<file path="src/rtl/axi_read_reorder.sv">
`default_nettype none
// ============================================================================
// Module   : axi_read_reorder
// Purpose  : Restores AR issue order on R responses returned out of order by
//            a downstream AXI slave, using a circular slot buffer.
// Revision : 1.0
// ============================================================================
module axi_read_reorder #(
  parameter int DATA_WIDTH = 8,
  parameter int ID_WIDTH   = 4,
  parameter int DEPTH      = 16,
  parameter int RESP_WIDTH = 2
) (
  input  logic                         clk,
  input  logic                         rst_n,
  // slave-side AR
  input  logic [ID_WIDTH-1:0]          s_arid_i,
  input  logic                         s_arvalid_i,
  output logic                         s_arready_o,
  // slave-side R
  output logic [DATA_WIDTH-1:0]        s_rdata_o,
  output logic [ID_WIDTH-1:0]          s_rid_o,
  output logic [RESP_WIDTH-1:0]        s_rresp_o,
  output logic                         s_rvalid_o,
  input  logic                         s_rready_i,
  // master-side AR
  output logic [ID_WIDTH-1:0]          m_arid_o,
  output logic                         m_arvalid_o,
  input  logic                         m_arready_i,
  // master-side R
  input  logic [DATA_WIDTH-1:0]        m_rdata_i,
  input  logic [ID_WIDTH-1:0]          m_rid_i,
  input  logic [RESP_WIDTH-1:0]        m_rresp_i,
  input  logic                         m_rvalid_i,
  output logic                         m_rready_o,
  // status
  output logic [$clog2(DEPTH+1)-1:0]   occupancy_o,
  output logic                         unmatched_o
);

  localparam int PTR_W = $clog2(DEPTH);
  localparam int OCC_W = $clog2(DEPTH+1);
  localparam logic [OCC_W-1:0] C_FULL = OCC_W'(DEPTH);

  logic [DEPTH-1:0]       r_valid;
  logic [DEPTH-1:0]       r_filled;
  logic [ID_WIDTH-1:0]    r_id   [DEPTH];
  logic [DATA_WIDTH-1:0]  r_data [DEPTH];
  logic [RESP_WIDTH-1:0]  r_resp [DEPTH];

  logic [PTR_W-1:0]       r_head;
  logic [PTR_W-1:0]       r_tail;
  logic [OCC_W-1:0]       r_occ;
  logic                   r_unmatched;

  logic                   w_full;
  logic                   w_alloc;
  logic                   w_mr_hs;
  logic                   w_drain;
  logic                   w_match;
  logic [PTR_W-1:0]       w_match_idx;
  logic [PTR_W-1:0]       w_scan;

  // Full comes from registered occupancy, so a same-cycle drain never frees AR.
  assign w_full      = (r_occ == C_FULL);
  assign m_arvalid_o = s_arvalid_i & ~w_full;
  assign s_arready_o = m_arready_i & ~w_full;
  assign m_arid_o    = s_arid_i;
  assign m_rready_o  = rst_n;

  assign w_alloc = s_arvalid_i & s_arready_o;
  assign w_mr_hs = m_rvalid_i & m_rready_o;

  assign s_rvalid_o  = r_valid[r_head] & r_filled[r_head];
  assign s_rdata_o   = r_data[r_head];
  assign s_rid_o     = r_id[r_head];
  assign s_rresp_o   = r_resp[r_head];
  assign w_drain     = s_rvalid_o & s_rready_i;
  assign occupancy_o = r_occ;
  assign unmatched_o = r_unmatched;

  // Oldest-first search from head keeps same-ID responses in issue order.
  always_comb begin
    w_match     = 1'b0;
    w_match_idx = '0;
    w_scan      = '0;
    for (int k = 0; k < DEPTH; k++) begin
      w_scan = r_head + PTR_W'(k);
      if (!w_match && r_valid[w_scan] && !r_filled[w_scan] && (r_id[w_scan] == m_rid_i)) begin
        w_match     = 1'b1;
        w_match_idx = w_scan;
      end
    end
  end

  always_ff @(posedge clk) begin
    if (!rst_n) begin
      r_valid     <= '0;
      r_filled    <= '0;
      r_head      <= '0;
      r_tail      <= '0;
      r_occ       <= '0;
      r_unmatched <= 1'b0;
    end else begin
      if (w_alloc) begin
        r_valid[r_tail]  <= 1'b1;
        r_filled[r_tail] <= 1'b0;
        r_tail           <= r_tail + 1'b1;
      end
      if (w_mr_hs && w_match) begin
        r_filled[w_match_idx] <= 1'b1;
      end
      if (w_drain) begin
        r_valid[r_head]  <= 1'b0;
        r_filled[r_head] <= 1'b0;
        r_head           <= r_head + 1'b1;
      end
      r_occ       <= r_occ + OCC_W'(w_alloc) - OCC_W'(w_drain);
      r_unmatched <= w_mr_hs & ~w_match;
    end
  end

  // Payload storage carries no reset; validity bits alone qualify it.
  always_ff @(posedge clk) begin
    if (w_alloc) begin
      r_id[r_tail] <= s_arid_i;
    end
    if (w_mr_hs && w_match) begin
      r_data[w_match_idx] <= m_rdata_i;
      r_resp[w_match_idx] <= m_rresp_i;
    end
  end

endmodule
`default_nettype wire

</file>
<file path="config.mk">
export PLATFORM = asap7
export DESIGN_NAME = axi_read_reorder
export DESIGN_NICKNAME = d
export VERILOG_FILES = /design/src/rtl/axi_read_reorder.sv
export SDC_FILE = /design/constraint.sdc
export NUM_CORES = 1
export LEC_CHECK = 0
export BUFFER_PORTS_ARGS = -buffer_cell BUFx2_ASAP7_75t_R
export CORE_MARGIN = 1.5
export CORE_UTILIZATION = 59
export CORNER = BC
export DETAILED_ROUTE_END_ITERATION = 10
export GPL_TIMING_DRIVEN = 0
export PLACE_DENSITY = 0.78
export SLEW_MARGIN = 20
export SYNTH_ARGS = -nofsm -noshare
export SYNTH_HDL_FRONTEND = slang
export SYNTH_SLANG_ARGS = --single-unit
</file>
<file path="constraint.sdc">
# times in ps, capacitances in fF
create_clock -name clk -period 980 [get_ports clk]
set_input_delay 245 -clock clk [delete_from_list [all_inputs] [get_ports clk]]
set_output_delay 245 -clock clk [all_outputs]
set_load 3 [all_outputs]
</file>
==> results.yml, run 1 <==
placement:
  dpl.cell_count: 2976
  numPortBuffers: 47
  placed_area_um2: 327
  gp_congestion: 0.742
  dp_hpwl_mm: 8.03
power_and_ir_drop:
  ir_drop_v: 0.00175
  power.leakage_nw: 252
  finalPower_w: 0.00106
  power.density_nw_per_um2: 3180
synthesis:
  syn_area_um2: 318
  ys_ff_latch: 274
  synthTopCellsByCount: "OA21x2, NAND2x1, INVx1"
  synthTopCellsByArea: "DFFHQNx1, OA21x2, OA211x2"
  syn_nets: 2784
  synth_async_sr_flop_share_pct: 0
  synth_area_leader_cell: "DFFHQNx1"
  avgSynthCellArea_um2: 0.115
  synth_cell_types: 49
  ys.flop_type: "DFFHQNx1"
  yosysWarnings: 1
  yosysMostFrequentCell: "OA21x2"
  synthCells: 2759
  synth-seq-area-share_pct: 25.1
  synth_top_area_share_pct: 25.1
detailed_routing:
  viasPerCell: 9.72
  drt_first_pass_iters: 7
  wire_per_inst_um: 3.43
  drtIter0Drc: 942
  drc: 0
  num_vias: 29200
  wl_mm: 10.3
  ant_nets: 0
clocking:
  cts_max_level: 1
  root_buffer: "BUFx8"
  ctsLongestPathBuffers: 3
  cts-resized-gates: 0
  cts_setup_buffers: 0
  path_clk_slew_ps: 14
  insertion_delay_ps: 69
  cts.sinks: 274
  holdBufCountCts: 0
  numCtsBuffers: 16
  cts_tree: "done"
worst_setup_path:
  slowest_stage: "DFFHQNx1"
  path_delay_family: "buffers and inverters"
  slowest_delay_ps: 37
  startpoint_type: "flip-flop"
  cpMostUsedCell: "BUFx2"
  path_max_fanout: 10
  critPathCaptureType: "output port"
  crit_chain: "BUFx2 -> BUFx2 -> BUFx2 -> BUFx2 -> BUFx2 -> NAND2x1 -> OA211x2 -> OR3x1 -> AND3x1 -> AO21x1 -> BUFx2"
  timing.critical_path.arrival_ps: 379
  path_buf_inv: 6
  critPathKind: "reg2out"
  required_ps: 735
final_layout:
  diodes: 0
  seq_area_um2: 79.9
  final_core_util_pct: 62.6
  syn_to_final_growth_pct: 4.58
  stdcell_count: 3001
  postLayoutCellArea_um2: 333
  fillers: 2933
  drive_above_1_share_pct: 41.0
  multi_input_area_um2: 205
  fin_nets: 2849
sta:
  tightest_slew_ps: 79.4
  post-route-period-util_pct: 63.7
  slew-limit-headroom_pct: 75.2
  setup_viol: 0
  setup_tns_ps: 0
  rsz0062_at_grt: "no"
  timing.fmax_mhz: 1600
  hold_viol: 0
  drv_slew: 0
  period_needed_ps: 624
  finClkSkew_ps: 7.25
grt:
  grt_overflow: 0
  grt.total_usage_pct: 16.8
  grt_pass1_wl_mm: 14.5
  grt_max_degree: 26
  first_global_vias: 24400
run_status:
  outcome: "finished, final reports clean"
floorplanning:
  dieWidth_um: 26.2
  row_count: 85
  start_util_pct: 59.8
  core_region_area_um2: 532
  die_h_um: 26.2
  ioPinCount: 52
  dieArea_um2: 688
worst_hold_path:
  hp-class: "reg2reg"
run:
  maxCapViolations: 0
## state kept, by name, summed over array words and instances (netlist names), named ones only
| signal | flops |
|---|---|
| occupancy_o | 5 |
| r_valid | 16 |
| r_tail | 4 |
| r_id | 64 |
| r_data | 128 |
| r_filled | 16 |
| unmatched_o | 1 |
| r_head | 4 |
| r_resp | 32 |
## cells in the final DEF (no fill, tap or decap), drive strengths merged, types with 17 or more instances in the layout
master and count:
OR2 28, NAND2 300, OA33 18, OA21 314, AND4 28, NOR3 17
AO21 108, AND5 20, AO22 19, OR4 42, OR5 170, AND2 87
DFFHQN 274, OAI21 24, AND3 105, OR3 167, XNOR2 86, OA211 251
AOI21 26, INV 289, BUF 340, NOR2 35
## worst paths after layout
kind / start / slack [ps] / cells after the start / to
max: flip-flop / 356 / 11 / s_rdata_o[2]
min: r_valid[8] / 42 / 1 / r_valid[8]
min reg2reg: r_valid[8] / 42 / 1 / r_valid[8]
max reg2reg: r_head[0] / 403 / 19 / r_data[3][1]
## stage by stage
| step | hold WS (ps) | setup slack (ps) |
|---|---|---|
| 5_1_grt | 43.4 | 349 |
| 4_1_cts | 41.0 | 361 |
| 3_5_place_dp | 40.8 | 300 |
| 2_1_floorplan | 38.8 | 355 |
| 6_report | 41.6 | 356 |
| 3_3_place_gp | 40.8 | 306 |
## cell families (layout without fill, tap and decap cells)
logic type	Yosys count	count (layout)	synth area share, %
flip-flops	274	274	25.1
buffers and inverters	559	631	10.6
AND/OR/NAND/NOR	1005	1005	30.3
adder cells (fa/ha/maj)	1	1	0.0642
AO/OA/AOI/OAI	831	831	29.4
XOR/XNOR	89	89	4.50
## where the power goes
group | leakage, nW | switching [W] | internal, W
logic | 204 | 0.000120 | 0.000137
clock network | 5.61 | 0.000155 | 0.000154
registers | 42.7 | 0.0000249 | 0.000465
## layer usage
layer	GRT usage, %	wire [um]	vias to the layer above	share of wire, %
M7	0.0886	6	-	0.058
M6	0	36	2	0.35
M5	2.82	295	52	2.9
M4	9.87	2190	393	21
M3	31.3	4490	3367	44
M2	38.5	3290	15200	32
M1	-	-	10100	-
## layout make-up
type / instances / share of cell area (%)
clock inverter: 4 / 0.263
buffer: 272 / 6.35
timing repair buffer: 47 / 1.03
inverter: 287 / 3.77
tap: 170 / 1.49
multi-input combinational: 1926 / 61.5
sequential: 274 / 24.0
clock buffer: 21 / 1.60
(Power assumes the default switching activity.)
==> run 2: changes to the inputs <==
Settings changed: CORE_UTILIZATION 59 to 58, PLACE_DENSITY 0.78 to 0.8.
Clock period 980 ps to 532 ps, I/O delays scaled along.
==> results.yml, run 2 (same netlist as run 1, synthesis figures left out) <==
run_status:
  outcome: "finished, final reports clean"
worst_setup_path:
  critPathKind: "reg2reg"
  startpoint_type: "flip-flop"
  regToRegSetupSlack_ps: 0.6
  path_max_fanout: 10
  r2r-end: "r_data[8][1]"
  r2r_cells: 19
  timing.critical_path.arrival_ps: 594
  r2r_start: "r_head[1]"
  critPathCaptureType: "flip-flop"
  required_ps: 595
sta:
  timing.fmax_mhz: 1880
  tightest_slew_ps: 65.8
  setup_ws_ps: 0.608
  slew-limit-headroom_pct: 79.4
  setup_viol: 0
  holdWs_ps: 41.7
  period_needed_ps: 531
  drv_slew: 0
  post-route-period-util_pct: 99.9
  rsz0062_at_grt: "yes"
  finClkSkew_ps: 8.12
  hold_viol: 0
floorplanning:
  start_util_pct: 58.6
  die_h_um: 26.4
  core_region_area_um2: 543
  dieArea_um2: 698
  ioPinCount: 52
  dieWidth_um: 26.4
  row_count: 86
detailed_routing:
  wl_m4_mm: 2.16
  viasPerCell: 9.72
  m2Wirelength_mm: 3.12
  wire_per_inst_um: 3.37
  ant_nets: 0
  drtIter0Drc: 1050
  drt_first_pass_iters: 7
  num_vias: 29400
  wl_mm: 10.2
  drc: 0
  route.m3.wl_mm: 4.46
placement:
  gp_congestion: 0.758
  post-place-ws_ps: -33.5
  dpl.cell_count: 2978
  dp_hpwl_mm: 7.87
  numPortBuffers: 47
final_layout:
  stdcell_count: 3021
  fin_nets: 2864
  top_register: "r_data"
  final_cell_mix: "OA21x2, NAND2x1, INVx1"
  final_core_util_pct: 62.0
  syn_to_final_growth_pct: 5.76
  drive_above_1_share_pct: 42.2
  multi_input_area_um2: 206
  largest_register_ffs: 128
  diodes: 0
  top_regs: "r_data (128), r_id (64), r_resp (32)"
  seq_area_um2: 79.9
  fillers: 2899
  mostFrequentLayoutCell: "OA21x2"
worst_hold_path:
  worst_hold_path.endpoint: "r_valid[1]"
  hp-start: "r_valid[1]"
  hp-class: "reg2reg"
  holdPathStages: 1
grt:
  grt_pass1_wl_mm: 14.3
  grt_overflow: 0
  grt_max_degree: 24
  grt.total_usage_pct: 16.5
  first_global_vias: 24200
power_and_ir_drop:
  power.density_nw_per_um2: 5920
  power.leakage_nw: 259
  ir_drop_v: 0.00307
  finalPower_w: 0.00199
clocking:
  insertion_delay_ps: 71
  numCtsBuffers: 17
  root_buffer: "BUFx8"
  cts.sinks: 274
  path_clk_slew_ps: 13
  holdBufCountCts: 0
  cts_tree: "done"
  cts_max_level: 1
  ctsLongestPathBuffers: 3
run:
  maxCapViolations: 0
[run 2: layout make-up]
type / count / area share, %
multi-input cells: 1926 / 61.1
flip-flops and latches: 274 / 23.7
plain buffers: 271 / 6.53
inverters: 287 / 3.74
clock buffers: 23 / 1.77
well taps: 172 / 1.49
repair buffers: 62 / 1.42
clock inverters: 6 / 0.204
[run 2: worst max-delay path by stage]
stage               startpoint            to  slack (ps)  depth (start not counted)
floorplan           m_rid_i[3]  r_data[3][0]          19                         17
global placement    m_rid_i[3]  r_data[3][7]         -31                         17
detailed placement  m_rid_i[3]  r_data[3][5]         -34                         17
CTS                  r_head[1]  r_data[3][7]         0.2                         20
global route         r_head[1]  r_data[4][3]          -2                         19
finish               r_head[1]  r_data[8][1]         0.6                         19
[run 2: timing repair]
action / CTS / global route
setup buffers: 4 / 10
cloned: 0 / 1
pin swaps: 3 / 14
setup endpoints to repair: 175 / 172
gates resized for setup: 18 / 50
[run 2: per-layer routing]
metal | global-route usage [%] | vias to the layer above | share of wire (%)
M7 | 0.0398 | - | 0.020
M6 | 0.378 | 2 | 0.89
M5 | 3.08 | 79 | 3.3
M4 | 9.23 | 485 | 21
M3 | 30.8 | 3507 | 44
M2 | 37.3 | 15100 | 31
M1 | - | 10200 | -
[run 2: metrics by stage]
step                      instance area (um^2)  TNS [ps]
after global placement                     327     -3394
after detailed placement                   327     -4094
after CTS                                  334         0
after global routing                       336     -20.6
final                                      336         0
after floorplan                            318         0
[run 2: critical path, cell delays in order, from the launching register on]
cell,delay (ps)
DFFHQNx1,38
BUFx6f,19
BUFx12f,16
BUFx4f,20
BUFx4f,22
BUFx4f,23
NAND2x1,16
XNOR2x2,29
AND3x1,20
AO21x1,17
XNOR2x2,26
OR5x2,45
AND5x1,21
AND3x2,19
AND3x1,16
OR5x2,47
OR3x2,38
BUFx2,28
OR5x1,34
OA21x2,14
[run 2: where the power goes]
part / switching [W] / internal (W)
combinational: 0.000217 / 0.000254
clock: 0.000299 / 0.000320
sequential: 0.0000447 / 0.000858
==> run 3: changes to the inputs <==
Settings changed: ABC_AREA set to 1, SLEW_MARGIN 20 to not set.
==> results.yml, run 3 <==
run_status:
  outcome: "complete, but fails checks"
  violations: "negative setup slack"
detailed_routing:
  ant_nets: 0
  wire_per_inst_um: 3.03
  drc: 0
  num_vias: 31400
  drt_first_pass_iters: 5
  highest_layer: "M7"
  wl_m4_mm: 2.06
  viasPerCell: 8.23
  drtIter0Drc: 700
  wl_mm: 11.6
  route.m3.wl_mm: 5.41
  m2Wirelength_mm: 3.63
clocking:
  holdBufCountCts: 0
  path_clk_slew_ps: 15
  insertion_delay_ps: 68
  numCtsBuffers: 16
  ctsLongestPathBuffers: 3
  cts.sinks: 274
  root_buffer: "BUFx8"
  cts_max_level: 1
  cts_tree: "done"
synthesis:
  avgSynthCellArea_um2: 0.113
  ys.flop_type: "DFFHQNx1"
  synth-seq-area-share_pct: 21.0
  synth_area_leader_cell: "DFFHQNx1"
  yosysMostFrequentCell: "NAND2x1"
  yosysWarnings: 1
  ys_ff_latch: 274
  synthTopCellsByArea: "DFFHQNx1, NAND2x1, NAND3x1"
  synth_async_sr_flop_share_pct: 0
  synth_top_area_share_pct: 21.0
  syn_area_um2: 381
  syn_nets: 3383
  synthCells: 3358
  synth_cell_types: 39
  synthTopCellsByCount: "NAND2x1, AO21x1, OAI21x1"
final_layout:
  top_regs: "r_data (128), r_id (64), r_resp (32)"
  fin_nets: 3587
  mostFrequentLayoutCell: "NAND2x1"
  fillers: 3388
  final_cell_mix: "NAND2x1, AO21x1, OAI21x1"
  largest_register_ffs: 128
  syn_to_final_growth_pct: 11.2
  top_register: "r_data"
  seq_area_um2: 79.9
  drive_above_1_share_pct: 22.1
  multi_input_area_um2: 269
  postLayoutCellArea_um2: 423
  diodes: 0
sta:
  timing.fmax_mhz: 1850
  hold_viol: 0
  finClkSkew_ps: 7.52
  post-route-period-util_pct: 101
  drv_slew: 0
  setup_ws_ps: -7.77
  period_needed_ps: 540
  rsz0062_at_grt: "yes"
  slew-limit-headroom_pct: 67.7
  tightest_slew_ps: 103
  setup_viol: 107
floorplanning:
  start_util_pct: 58.6
  die_h_um: 28.6
  core_region_area_um2: 650
  dieWidth_um: 28.6
  ioPinCount: 52
  dieArea_um2: 819
  row_count: 94
power_and_ir_drop:
  power.density_nw_per_um2: 4950
  power.leakage_nw: 323
  ir_drop_v: 0.00324
worst_setup_path:
  required_ps: 588
  cpMostUsedCell: "NAND3x1"
  r2r_cells: 30
  path_buf_inv: 9
  path_delay_family: "simple AND/OR/NAND/NOR gates"
  startpoint_type: "flip-flop"
  slowest_delay_ps: 40
  timing.critical_path.arrival_ps: 596
  path_max_fanout: 10
  critPathCaptureType: "flip-flop"
  slowest_stage: "DFFHQNx1"
  critPathKind: "reg2reg"
  crit_cells: 30
  regToRegSetupSlack_ps: -8
  r2r-end: "r_data[10][0]"
  r2r_start: "r_head[0]"
worst_hold_path:
  hp-start: "r_valid[11]"
  holdPathStages: 1
  worst_hold_path.endpoint: "r_valid[11]"
  hp-class: "reg2reg"
placement:
  placed_area_um2: 390
  gp_congestion: 0.724
  dp_hpwl_mm: 8.78
  numPortBuffers: 38
  post-place-ws_ps: -70.5
grt:
  grt_max_degree: 26
  grt_overflow: 0
  grt_pass1_wl_mm: 16.2
  grt.total_usage_pct: 16.1
  first_global_vias: 26600
run:
  maxCapViolations: 0
run 3: changes by cell type in the layout (fill, tap and decap cells not counted), sizes merged, moves of 183 or more:
cell   change
AOI21    +183
NOR2     +306
AO21     +237
OAI21    +317
NAND2    +308
OA211    -242
NAND3    +250
OA21     -256
run 3: repair_timing:
item | in CTS | in global routing
endpoints found under the setup margin | 176 | 176
setup buffers | 72 | 55
resized for setup | 192 | 135
cloned | 14 | 7
pin swaps | 56 | 48
run 3: worst register-to-register path: cells and delay by family, from the launching register on:
family                 cells  stage delay [ps]
DFF                        1               40
buffers and inverters      9              162
and+or+nand+nor           17              277
AOI/OAI and AO/OA          4               51
run 3: cell type report:
class / count / area share, %
multi-input combinational: 2490 / 63.5
buffer: 261 / 6.78
timing repair buffer: 183 / 4.01
inverter: 336 / 3.60
clock buffer: 24 / 1.48
sequential: 274 / 18.9
tap: 236 / 1.63
clock inverter: 4 / 0.103
run 3: metal layers:
metal	vias up	GRT usage [%]
M7	-	0
M6	2	0.0521
M5	16	3.42
M4	374	6.24
M3	2975	31.8
M2	16600	36.7
M1	11300	-
run 3: cell families after synthesis:
kind of cell / count (synthesis) / synth area share, %
AO/OA/AOI/OAI: 995 / 27.9
adder cells (fa/ha/maj): 1 / 0.0536
AND/OR/NAND/NOR: 1440 / 39.2
flip-flops: 274 / 21.0
XOR/XNOR: 51 / 2.15
buffers and inverters: 597 / 9.71
run 3: worst max path at each step:
stage                     from            end  slack, ps
floorplan           m_rid_i[0]   r_data[0][0]        0.5
global placement    m_rid_i[0]  r_data[10][5]        -69
detailed placement  m_rid_i[0]  r_data[10][3]        -70
CTS                  r_head[0]  r_data[10][0]         -1
global route         r_head[0]   r_data[9][0]        -19
finish               r_head[0]  r_data[10][0]         -8
run 3: power breakdown:
part	internal [W]	switching, W	total, W
Sequential	0.000867	0.0000453	0.000913
Clock	0.000334	0.000296	0.000630
Combinational	0.000231	0.000321	0.000553
Total	0.00143	0.000662	0.00209
run 3: through the flow:
step	total power [W]	utilization, %	TNS (ps)	hold WS [ps]	instances
floorplan	0.00137	-	0	35.2	3358
global placement	0.00146	60.1	-10552	36.0	3632
detailed placement	0.00146	60.1	-11001	36.3	3632
CTS	0.00207	63.4	-8.02	36.6	3746
global route	0.00213	65.1	-1952	37.2	3808
finish	0.00209	65.1	-350	36.4	3808
